File: src/rtl/vga_timing_gen.sv
// Parametrised raster timing generator: h/v counters advanced by a pixel tick,
// with registered sync, blanking, coordinate and strobe outputs.
module vga_timing_gen #(
  parameter int unsigned H_DISP = 640,
  parameter int unsigned H_FP   = 16,
  parameter int unsigned H_PW   = 96,
  parameter int unsigned H_BP   = 48,
  parameter int unsigned V_DISP = 480,
  parameter int unsigned V_FP   = 10,
  parameter int unsigned V_PW   = 2,
  parameter int unsigned V_BP   = 29,
  parameter logic        HS_POL = 1'b0,
  parameter logic        VS_POL = 1'b0,
  parameter int unsigned CW     = 10,
  parameter int unsigned FCW    = 8
) (
  input  logic           vga_clk,
  input  logic           reset,
  input  logic           pix_en,
  output logic           hsync,
  output logic           vsync,
  output logic           disp_en,
  output logic [CW-1:0]  column,
  output logic [CW-1:0]  row,
  output logic           hblank,
  output logic           vblank,
  output logic           line_start,
  output logic           frame_start,
  output logic [FCW-1:0] frame_count
);

  localparam int unsigned H_TOTAL = H_DISP + H_FP + H_PW + H_BP;
  localparam int unsigned V_TOTAL = V_DISP + V_FP + V_PW + V_BP;

  localparam logic [CW-1:0] H_LAST = CW'(H_TOTAL - 1);
  localparam logic [CW-1:0] H_ACT  = CW'(H_DISP);
  localparam logic [CW-1:0] H_SS   = CW'(H_DISP + H_FP);
  localparam logic [CW-1:0] H_SE   = CW'(H_DISP + H_FP + H_PW);
  localparam logic [CW-1:0] V_LAST = CW'(V_TOTAL - 1);
  localparam logic [CW-1:0] V_ACT  = CW'(V_DISP);
  localparam logic [CW-1:0] V_SS   = CW'(V_DISP + V_FP);
  localparam logic [CW-1:0] V_SE   = CW'(V_DISP + V_FP + V_PW);

  logic [CW-1:0] h_cnt;
  logic [CW-1:0] v_cnt;
  logic [CW-1:0] h_nxt;
  logic [CW-1:0] v_nxt;
  logic          h_end;
  logic          v_end;
  logic          h_act;
  logic          v_act;
  logic          hs_on;
  logic          vs_on;

  // Decode of the current (pre-increment) counter position
  always_comb begin
    h_end = (h_cnt == H_LAST);
    v_end = (v_cnt == V_LAST);
    h_act = (h_cnt < H_ACT);
    v_act = (v_cnt < V_ACT);
    hs_on = (h_cnt >= H_SS) && (h_cnt < H_SE);
    vs_on = (v_cnt >= V_SS) && (v_cnt < V_SE);
    h_nxt = h_end ? '0 : h_cnt + CW'(1);
    v_nxt = v_cnt;
    if (h_end) begin
      v_nxt = v_end ? '0 : v_cnt + CW'(1);
    end
  end

  // Counters and outputs move only on a pixel tick; strobes self-clear otherwise
  always_ff @(posedge vga_clk or posedge reset) begin
    if (reset) begin
      h_cnt       <= '0;
      v_cnt       <= '0;
      frame_count <= '0;
      hsync       <= ~HS_POL;
      vsync       <= ~VS_POL;
      disp_en     <= 1'b0;
      column      <= '0;
      row         <= '0;
      hblank      <= 1'b1;
      vblank      <= 1'b1;
      line_start  <= 1'b0;
      frame_start <= 1'b0;
    end else begin
      line_start  <= 1'b0;
      frame_start <= 1'b0;
      if (pix_en) begin
        h_cnt       <= h_nxt;
        v_cnt       <= v_nxt;
        if (h_end && v_end) begin
          frame_count <= frame_count + FCW'(1);
        end
        hsync       <= hs_on ? HS_POL : ~HS_POL;
        vsync       <= vs_on ? VS_POL : ~VS_POL;
        disp_en     <= h_act && v_act;
        column      <= (h_act && v_act) ? h_cnt : '0;
        row         <= (h_act && v_act) ? v_cnt : '0;
        hblank      <= ~h_act;
        vblank      <= ~v_act;
        line_start  <= (h_cnt == '0) && v_act;
        frame_start <= (h_cnt == '0) && (v_cnt == '0);
      end
    end
  end

endmodule
File: config.mk
export PLATFORM = asap7
export DESIGN_NAME = vga_timing_gen
export DESIGN_NICKNAME = d
export VERILOG_FILES = /design/src/rtl/vga_timing_gen.sv
export SDC_FILE = /design/constraint.sdc
export NUM_CORES = 1
export LEC_CHECK = 0
export ABC_CLOCK_PERIOD_IN_PS = 340
export BUFFER_PORTS_ARGS = -buffer_cell BUFx2_ASAP7_75t_R
export CORE_UTILIZATION = 57
export CORNER = TC
export DETAILED_ROUTE_END_ITERATION = 8
export PLACE_DENSITY = 0.8
export SLEW_MARGIN = 20
export SYNTH_ARGS = -nofsm -noshare
export SYNTH_HDL_FRONTEND = slang
export SYNTH_SLANG_ARGS = --single-unit
File: constraint.sdc
# times in ps, capacitances in fF
create_clock -name vga_clk -period 340 [get_ports vga_clk]
set_clock_uncertainty 5 [all_clocks]
set_input_delay 68 -clock vga_clk [delete_from_list [all_inputs] [get_ports vga_clk]]
set_output_delay 68 -clock vga_clk [all_outputs]
set_load 2 [all_outputs]
Word-level counts from Yosys, hierarchy flattened
Cells that the tools add are included.
{"block": "totals", "regBits": 55, "latch_bits": 0, "ram_bits": 0, "romBits": 0, "in_bits": 3, "output_inout_bits": 35, "elab_cells": 43, "mem_count": 0}
{"block": "op_classes", "n_addsub": 3, "n_mul": 0, "div": 0, "magnitude_cmp": 6, "n_eq_ne": 2, "shift": 0, "n_mux": 8, "n_bitwise": 2, "reduce_logical": 10}
{"operator": "10-bit 2-to-1 mux", "n": 4}
{"operator": "10-bit by 1-bit adder with 10-bit output, second input constant", "n": 2}
{"operator": "10-bit == test, second input constant", "n": 2}
{"operator": "10-bit zero test", "n": 2}
{"operator": "10-bit less-than comparator, second input constant", "n": 2}
{"operator": "10-bit by 9-bit less-than comparator with 1-bit output, second input constant", "n": 2}
{"operator": "10-bit greater-or-equal comparator, second input constant", "n": 1}
{"operator": "10-bit by 9-bit greater-or-equal comparator with 1-bit output, second input constant", "n": 1}
{"operator": "8-bit by 1-bit adder with 8-bit output, second input constant", "n": 1}
{"operator": "1-bit logical AND", "n": 6}
{"operator": "1-bit 2-to-1 mux", "n": 4}
{"operator": "2-bit AND reduction", "n": 2}
{"operator": "1-bit NOT", "n": 2}

Longest topological paths before layout
Gate-level depths: netlist of the first run.
{"block": "depth", "depth_word": 3, "depth_mapped": 6, "mapped_depth_nobuf": 5}

Worst setup path after synthesis of the first run
Ideal clock, no wire load.
{"block": "synth_timing", "path_kind": "register to register", "from": "register h_cnt[1]", "to": "register v_cnt[8]", "arrival_ps": 287.6, "required_time_ps": 316.1, "path_slack_ps": 28.5, "path_stages_with_launch": 7, "n_path_buf": 1, "period_less_slack_ps": 311.5, "cell_sequence": "DFFASRHQNx1 OR2x2 OR5x1 OR3x1 BUFx3 OR4x1 XOR2x2"}
{"block": "synth_via", "elab_chain_cells": 2}
{"item": "from (decl)", "line_no": "44", "source": "logic [CW-1:0] h_cnt;"}
{"item": "from (signal assigned)", "line_no": "89", "source": "h_cnt <= h_nxt;"}
{"item": "10-bit == test", "line_no": "57", "source": "h_end = (h_cnt == H_LAST);"}
{"item": "2-bit AND reduction (no source line)"}
{"item": "to (signal assigned)", "line_no": "90", "source": "v_cnt <= v_nxt;"}
{"item": "to (decl)", "line_no": "45", "source": "logic [CW-1:0] v_cnt;"}
No other way between the ends.
A chain may end at the register's enable or synchronous reset.

Worst setup path in the final report of the first run
{"block": "layout_timing", "from": "register h_cnt[8]", "to": "register frame_count[7]"}
{"block": "layout_via", "elab_chain_cells": 3}
{"item": "10-bit == test", "line_no": "57"}
{"item": "1-bit logical AND", "line_no": "91", "source": "if (h_end && v_end) begin"}
{"item": "2-bit AND reduction (no source line)"}
{"item": "to (signal assigned)", "line_no": "92", "source": "frame_count <= frame_count + FCW'(1);"}
{"item": "to (decl)", "line_no": "29", "source": "output logic [FCW-1:0] frame_count"}
No other way between the ends.

==> qor.txt, run 1 <==
Synth Register Bits - 54
top post-synthesis cells by area - DFFASRHQNx1, XNOR2x2, INVx1
Setup-failing EPs final - 0
total number of vias - 2448
CP max-delay cell - DFFASRHQNx1
ys flop type - DFFASRHQNx1
CP Class - register to register
total negative setup slack - 0 ps
first-pass GRT wire length - 1030 um
share of cells above drive strength 1 - 0.297
outcome - completed
Tcrit/Tclk final - 0.932
final hold viol count - 0
Hold Path Class - input pin to async pin
WP buf/inv - 1
vias in the first global route - 2193
Top delay family on crit path - simple AND/OR/NAND/NOR gates
Die Y - 10.0 um
Area Growth Syn to Fin - 22.5%
# Post-CTS Setup Buffers - 0
Starting Density - 0.589
Routed Antenna Nets - 0
ys async rst share - 1.00
worst endpoint required time - 379 ps
H-tree levels - 2
Remaining Overflow, GRT - 0
Placer Congestion - 0.554
Clk pin slew, worst setup/hold paths - 50 ps
WL per Instance - 1.57 um
Clk Latency, worst-skew pair - 60 ps
DRC Markers - 0
drt pass-1 iters - 3
Longest Clk Path Bufs - 2
Slew Viols, Final - 0
Post-Syn Instances - 230
crit path max fanout - 8
die area - 100 um2
PortBufs - 36
slew margin rel. - 0.575
maximum number of pins on one net before global-route repair - 30
Worst Path Arrival - 356 ps
CTS root buf - BUFx2
hold_buf cts - 0
Seq/Total Area, Yosys - 0.559
clk sinks - 54
Detailed Place HPWL - 477 um
critical path launch point type - register
Power Density - 11800 mW/mm2
Max VDD drop - 3.00 mV
iteration-0 DRC count of the detailed router - 75
GRT Util Overall - 0.0803
Cell Area, Synth - 36.6 um2
RSZ-0062 raised after global routing - no
CTS Buf Count - 5
routed wire length - 620 um
Netlist cell types - 28
Core Area - 62.2 um2
final design utilization - 0.722
CTS tree - built
Yosys top cell by area - DFFASRHQNx1
row count - 29
CTS resizes - 0
leakage power - 29.1 nW
worst path cell trace - INVx1, AND5x1, NAND3x1, OR5x1, XNOR2x2
syn avg cell area - 0.159 um2
Max Fclk - 3.16 GHz
max cap viols - 0
top cell type's share of synthesized area - 0.559
Slew @ Worst Pin - 136 ps
via/cell ratio - 6.20
Ys Warns - 1
CP endpoint kind - register
# diodes - 0
most frequent cells after synthesis - DFFASRHQNx1, INVx1, XNOR2x2, AO32x1, OR3x1
minimum clock period - 317 ps
# IOs - 38
Die X-Extent - 10.0 um
Nets - 339
slowest stage delay, CP - 90 ps
==> cells by family (layout without fill, tap and decap cells) <==
group / count (synthesis) / in the layout / share of synthesized area
compound gates: 33 / 33 / 0.111
simple gates: 58 / 58 / 0.152
other cells: 2 / 55 / 0.00239
xor+xnor: 22 / 22 / 0.0963
buf+inv: 61 / 115 / 0.0788
flops: 54 / 54 / 0.559
==> through the flow <==
stage	power (mW)	cell area (um2)	cells	worst slack, ps	hold WS [ps]
after floorplan	0.393	38.9	283	28.5	49.3
after global placement	0.455	44.2	387	38.1	51.1
after detailed placement	0.457	44.2	387	35.3	51.6
after CTS	0.533	44.8	395	26.6	24.9
after global routing	0.551	44.8	395	17.1	24.3
final	0.531	44.8	395	23.2	23.9
==> final timing paths <==
check	startpoint	endpoint	slack, ps	depth (start not counted)
max in group asynchronous	reset	v_cnt[2]	209	3
worst max-delay path	h_cnt[8]	frame_count[7]	23	5
worst max register to register	h_cnt[8]	frame_count[7]	23	5
min in group vga_clk	pix_en	disp_en	46	3
worst min-delay path	reset	column[1]	24	2
worst min register to register	row[6]	row[6]	49	1
==> registers in the layout, indices dropped and copies added, names as in the netlist <==
| name | flops |
|---|---|
| column | 10 |
| disp_en | 1 |
| frame_count | 8 |
| frame_start | 1 |
| h_cnt | 10 |
| hblank | 1 |
| hsync | 1 |
| line_start | 1 |
| row | 9 |
| v_cnt | 10 |
| vblank | 1 |
| vsync | 1 |
==> routing by layer <==
| metal | global-route usage | routed length [um] | part of all wire |
|---|---|---|---|
| M2 | 0.187 | 224 | 0.36 |
| M3 | 0.156 | 299 | 0.48 |
| M4 | 0.0306 | 79 | 0.13 |
| M5 | 0.0200 | 17 | 0.027 |
| M6 | 0 | 0 | 0 |
| M7 | 0 | 0 | 0 |
==> where the power goes <==
part	switching, mW	internal [mW]	leakage (nW)	total, mW
Combinational	0.105	0.0965	19.0	0.201
Clock	0.0609	0.0195	0.622	0.0803
Sequential	0.0310	0.218	9.45	0.249
==> final cells by class <==
class	instances	area, um2
inverter	54	2.38
clock inverter	3	0.248
sequential	54	20.5
tap	58	1.69
clock buffer	5	0.365
fill	321	17.3
tie	55	2.41
timing repair buffer	53	4.11
multi-input combinational	113	13.2
==> cells in the final DEF, fill, tap and decap left out, drive strengths merged <==
| master | n |
|---|---|
| TIELO | 1 |
| OA21 | 3 |
| OAI21 | 3 |
| NAND2 | 4 |
| AND5 | 3 |
| AND3 | 7 |
| AO21 | 3 |
| BUF | 58 |
| OA211 | 2 |
| OR5 | 3 |
| NOR2 | 5 |
| AO32 | 12 |
| AND4 | 7 |
| OR2 | 2 |
| XOR2 | 3 |
| INV | 57 |
| AOI21 | 1 |
| OR3 | 11 |
| OR4 | 6 |
| NAND3 | 1 |
| OAI22 | 8 |
| NOR3 | 1 |
| XNOR2 | 19 |
| AND2 | 8 |
| TIEHI | 54 |
| AO31 | 1 |
| DFFASRHQN | 54 |
Power figures use the tool's default switching activity.
==> inputs of run 2 (changes only) <==
Settings changed: REMOVE_ABC_BUFFERS set to 1.
==> run 2 against run 1 <==
Non-clock buffer count fell by 1. Fmax rose by 0.81%. Power fell by 1.4%. Count of clock-buffer cells in the layout rose by 2. Global-route usage rose by 0.14 points. Combinational power barely moved. First-iteration DRC count fell by 57%. Routed wire length rose by 3.5%. Worst hold slack got worse by 7.8 ps. Largest cell class unchanged. Highest routed layer unchanged.
==> qor.txt, run 2 (synthesis results as in run 1) <==
crit path max fanout - 8
final hold viol count - 0
Slew Viols, Final - 0
RSZ-0062 raised after global routing - no
CTS root buf - BUFx2
worst endpoint required time - 377 ps
worst r2r path cells - 5
WP buf/inv - 1
maximum number of pins on one net before global-route repair - 20
hold_buf cts - 0
placed cells - 386
Worst Path Arrival - 351 ps
Setup-failing EPs final - 0
Remaining Overflow, GRT - 0
Max VDD drop - 3.08 mV
row count - 29
end of the worst register-to-register path - frame_count[7]
flop2flop setup slack - 26 ps
die area - 100 um2
Clk pin slew, worst setup/hold paths - 43 ps
worst path cell trace - INVx1, AND5x1, NAND3x1, OR5x1, XNOR2x2
max cap viols - 0
share of cells above drive strength 1 - 0.293
M4 wire len - 68 um
drt pass-1 iters - 4
via/cell ratio - 6.32
Area Growth Syn to Fin - 21.9%
total negative setup slack - 0 ps
first-pass GRT wire length - 1050 um
Non-Filler Instances - 393
leakage power - 28.7 nW
CP Class - register to register
vias in the first global route - 2267
M3 Wirelength - 336 um
Nets - 338
total number of vias - 2484
DRC Markers - 0
Top delay family on crit path - simple AND/OR/NAND/NOR gates
Tcrit/Tclk final - 0.924
# IOs - 38
# Post-CTS Setup Buffers - 0
GRT Util Overall - 0.0817
Longest Clk Path Bufs - 2
largest registers - column x10, h_cnt x10, v_cnt x10
Hold Path Class - input pin to async pin
Power Density - 11700 mW/mm2
PortBufs - 36
clk sinks - 54
H-tree levels - 2
Die Y - 10.0 um
CP max-delay cell - DFFASRHQNx1
Clk Latency, worst-skew pair - 56 ps
WL per Instance - 1.63 um
Placer Congestion - 0.578
Detailed Place HPWL - 487 um
outcome - completed
Starting Density - 0.589
minimum clock period - 314 ps
Routed Antenna Nets - 0
CTS Buf Count - 5
Core Area - 62.2 um2
DRT M2 WL - 217 um
# diodes - 0
slew margin rel. - 0.645
CTS tree - built
iteration-0 DRC count of the detailed router - 32
CP endpoint kind - register
Die X-Extent - 10.0 um
tightest hold margin - 16.1 ps
slowest stage delay, CP - 86 ps
CTS resizes - 0
most frequent cells in the layout - DFFASRHQNx1, TIEHIx1, INVx1
worst reg2reg path startpoint - h_cnt[9]
routed wire length - 642 um
critical path launch point type - register
Slew @ Worst Pin - 114 ps
Max Fclk - 3.18 GHz
[run 2: cell types whose count changed in the layout (fill, tap and decap cells not counted), sizes merged]
cell  change
BUF       +1
INV       -3
[run 2: worst max path at each step]
stage | startpoint | to | slack [ps] | cells after the start
after floorplan | h_cnt[1] | v_cnt[8] | 30 | 5
after global placement | pix_en | v_cnt[8] | 38 | 6
after detailed placement | pix_en | v_cnt[8] | 35 | 6
after CTS | h_cnt[8] | frame_count[7] | 28 | 5
after global routing | h_cnt[8] | frame_count[7] | 16 | 5
final | h_cnt[9] | frame_count[7] | 26 | 5
[run 2: cell type report]
type	count	area, um2
Inverter	54	2.38
Multi-Input combinational cell	113	13.2
Fill cell	312	17.5
Clock buffer	7	0.510
Tie cell	55	2.41
Sequential cell	54	20.5
Timing Repair Buffer	52	4.02
Tap cell	58	1.69
[run 2: per-layer routing]
metal / share of wire / track usage / vias up
M7: 0 / 0 / -
M6: 0 / 0 / 0
M5: 0.031 / 0.0230 / 0
M4: 0.11 / 0.0261 / 28
M3: 0.52 / 0.170 / 170
M2: 0.34 / 0.179 / 1374
M1: - / - / 912
[run 2: worst reg2reg max path: stages, from the launching register on]
cell         delay (ps)
DFFASRHQNx1          86
INVx1                31
AND5x1               60
NAND3x1              34
OR5x1                53
XNOR2x2              30
[run 2: where the power goes]
part           switching (mW)  internal [mW]  leakage, nW
Clock                  0.0527         0.0209        0.477
Sequential             0.0300          0.219         9.45
Combinational           0.107         0.0947         18.8
[run 2: stage by stage]
stage / util / setup slack, ps / power [mW] / instance area, um2
floorplan: - / 29.5 / 0.389 / 38.4
global placement: 0.710 / 37.6 / 0.453 / 44.1
detailed placement: 0.710 / 35.0 / 0.456 / 44.1
CTS: 0.719 / 27.8 / 0.525 / 44.7
global route: 0.719 / 16.3 / 0.542 / 44.7
finish: 0.719 / 25.7 / 0.524 / 44.7
==> inputs of run 3 (changes only) <==
Settings changed: ABC_CLOCK_PERIOD_IN_PS 340 to 370, CORE_UTILIZATION 57 to 58, PLACE_DENSITY 0.8 to 0.82.
Clock period 340 ps to 370 ps, I/O delays scaled along.
==> run 3 against run 2 <==
Power shrank 6.7%. Via count shrank 1.9%. Die area shrank 1.4%.
==> qor.txt, run 3 (synthesis results as in run 1) <==
CP Class - register to register
final hold viol count - 0
DRC Markers - 0
final design utilization - 0.716
Core Area - 61.7 um2
Max VDD drop - 2.47 mV
maximum number of pins on one net before global-route repair - 22
outcome - completed
hold_buf cts - 0
M3 Usage GRT - 0.172
Die Y - 9.95 um
Starting Density - 0.593
Max Fclk - 3.03 GHz
Nets - 329
Worst Path Arrival - 370 ps
# IOs - 38
CTS tree - built
CP endpoint kind - register
vias in the first global route - 2222
share of cells above drive strength 1 - 0.275
RSZ-0062 raised after global routing - no
minimum clock period - 330 ps
Routed Antenna Nets - 0
leakage power - 28.2 nW
M4 usage - 0.0227
Die X-Extent - 9.95 um
# Post-CTS Setup Buffers - 0
Placer Congestion - 0.540
Detailed Place HPWL - 472 um
Longest Clk Path Bufs - 2
PortBufs - 36
GRT busiest layer - M2
fin worst setup slack - 39.7 ps
max cap viols - 0
crit path max fanout - 7
slew margin rel. - 0.635
CTS root buf - BUFx2
worst endpoint required time - 410 ps
# diodes - 0
critical path launch point type - register
CTS resizes - 0
row count - 29
slowest stage delay, CP - 87 ps
clk sinks - 54
via/cell ratio - 6.33
drt pass-1 iters - 4
most frequent cells in the layout - DFFASRHQNx1, TIEHIx1, INVx1
CP max-delay cell - DFFASRHQNx1
GRT Util Overall - 0.0821
worst path cell trace - OR2x2, OR5x1, OR3x1, OR4x1, XOR2x2
total number of vias - 2438
Slew Viols, Final - 0
first-pass GRT wire length - 1050 um
H-tree levels - 2
routed wire length - 631 um
Area Growth Syn to Fin - 20.6%
total negative setup slack - 0 ps
tightest hold margin - 21.7 ps
Global Route M2 Usage - 0.181
Setup WS pre-CTS - 42.0 ps
die area - 98.9 um2
WL per Instance - 1.64 um
Clk Latency, worst-skew pair - 59 ps
Clk pin slew, worst setup/hold paths - 46 ps
Setup-failing EPs final - 0
Hold Path Class - input pin to async pin
Slew @ Worst Pin - 117 ps
CTS Buf Count - 5
Tcrit/Tclk final - 0.893
Power Density - 11100 mW/mm2
iteration-0 DRC count of the detailed router - 47
Remaining Overflow, GRT - 0
largest registers - column x10, h_cnt x10, v_cnt x10
-- run 3: changes by cell type in the layout (fill, tap and decap cells not counted), sizes merged --
cell	delta
BUF	-8
-- run 3: stage by stage --
stage          power, mW  instances  area (um2)
2_1_floorplan      0.358        276        38.4
3_3_place_gp       0.403        377        43.4
3_5_place_dp       0.406        377        43.4
4_1_cts            0.490        385        44.2
5_1_grt            0.506        385        44.2
6_report           0.489        385        44.2
-- run 3: final timing paths --
path	slack, ps	end	cells past startpoint	startpoint
min in group vga_clk	30	column[1]	2	pix_en
hold reg to reg	49	row[7]	1	row[7]
setup / recovery	40	v_cnt[8]	5	h_cnt[1]
setup reg to reg	40	v_cnt[8]	5	h_cnt[1]
max in group asynchronous	248	v_cnt[2]	3	reset
hold / removal	22	row[6]	2	reset
-- run 3: area by class of cell --
type | count | area, um2
inverter | 54 | 2.38
timing repair buffer | 43 | 3.24
tie | 55 | 2.41
clock buffer | 8 | 0.816
sequential | 54 | 20.5
multi-input combinational | 113 | 13.2
tap | 58 | 1.69
fill | 305 | 17.6
-- run 3: power breakdown --
group | switching, mW | internal, mW | total (mW) | leakage [nW]
Combinational | 0.0831 | 0.0766 | 0.160 | 17.8
Clock | 0.0514 | 0.0368 | 0.0882 | 0.955
Sequential | 0.0402 | 0.201 | 0.241 | 9.45
-- run 3: routing by layer --
| layer | wire length [um] | up-vias | share of wire |
|---|---|---|---|
| M3 | 327 | 166 | 0.52 |
| M1 | - | 895 | - |
| M4 | 59 | 29 | 0.094 |
| M7 | 0 | - | 0 |
| M5 | 24 | 0 | 0.038 |
| M2 | 220 | 1348 | 0.35 |
| M6 | 0 | 0 | 0 |
-- run 3: worst max-delay path: cells and delay by family, from the launching register on --
kind | cells | cell delay, ps
xor gates and xnor gates | 1 | 34
and+or+nand+nor | 4 | 189
DFF | 1 | 87
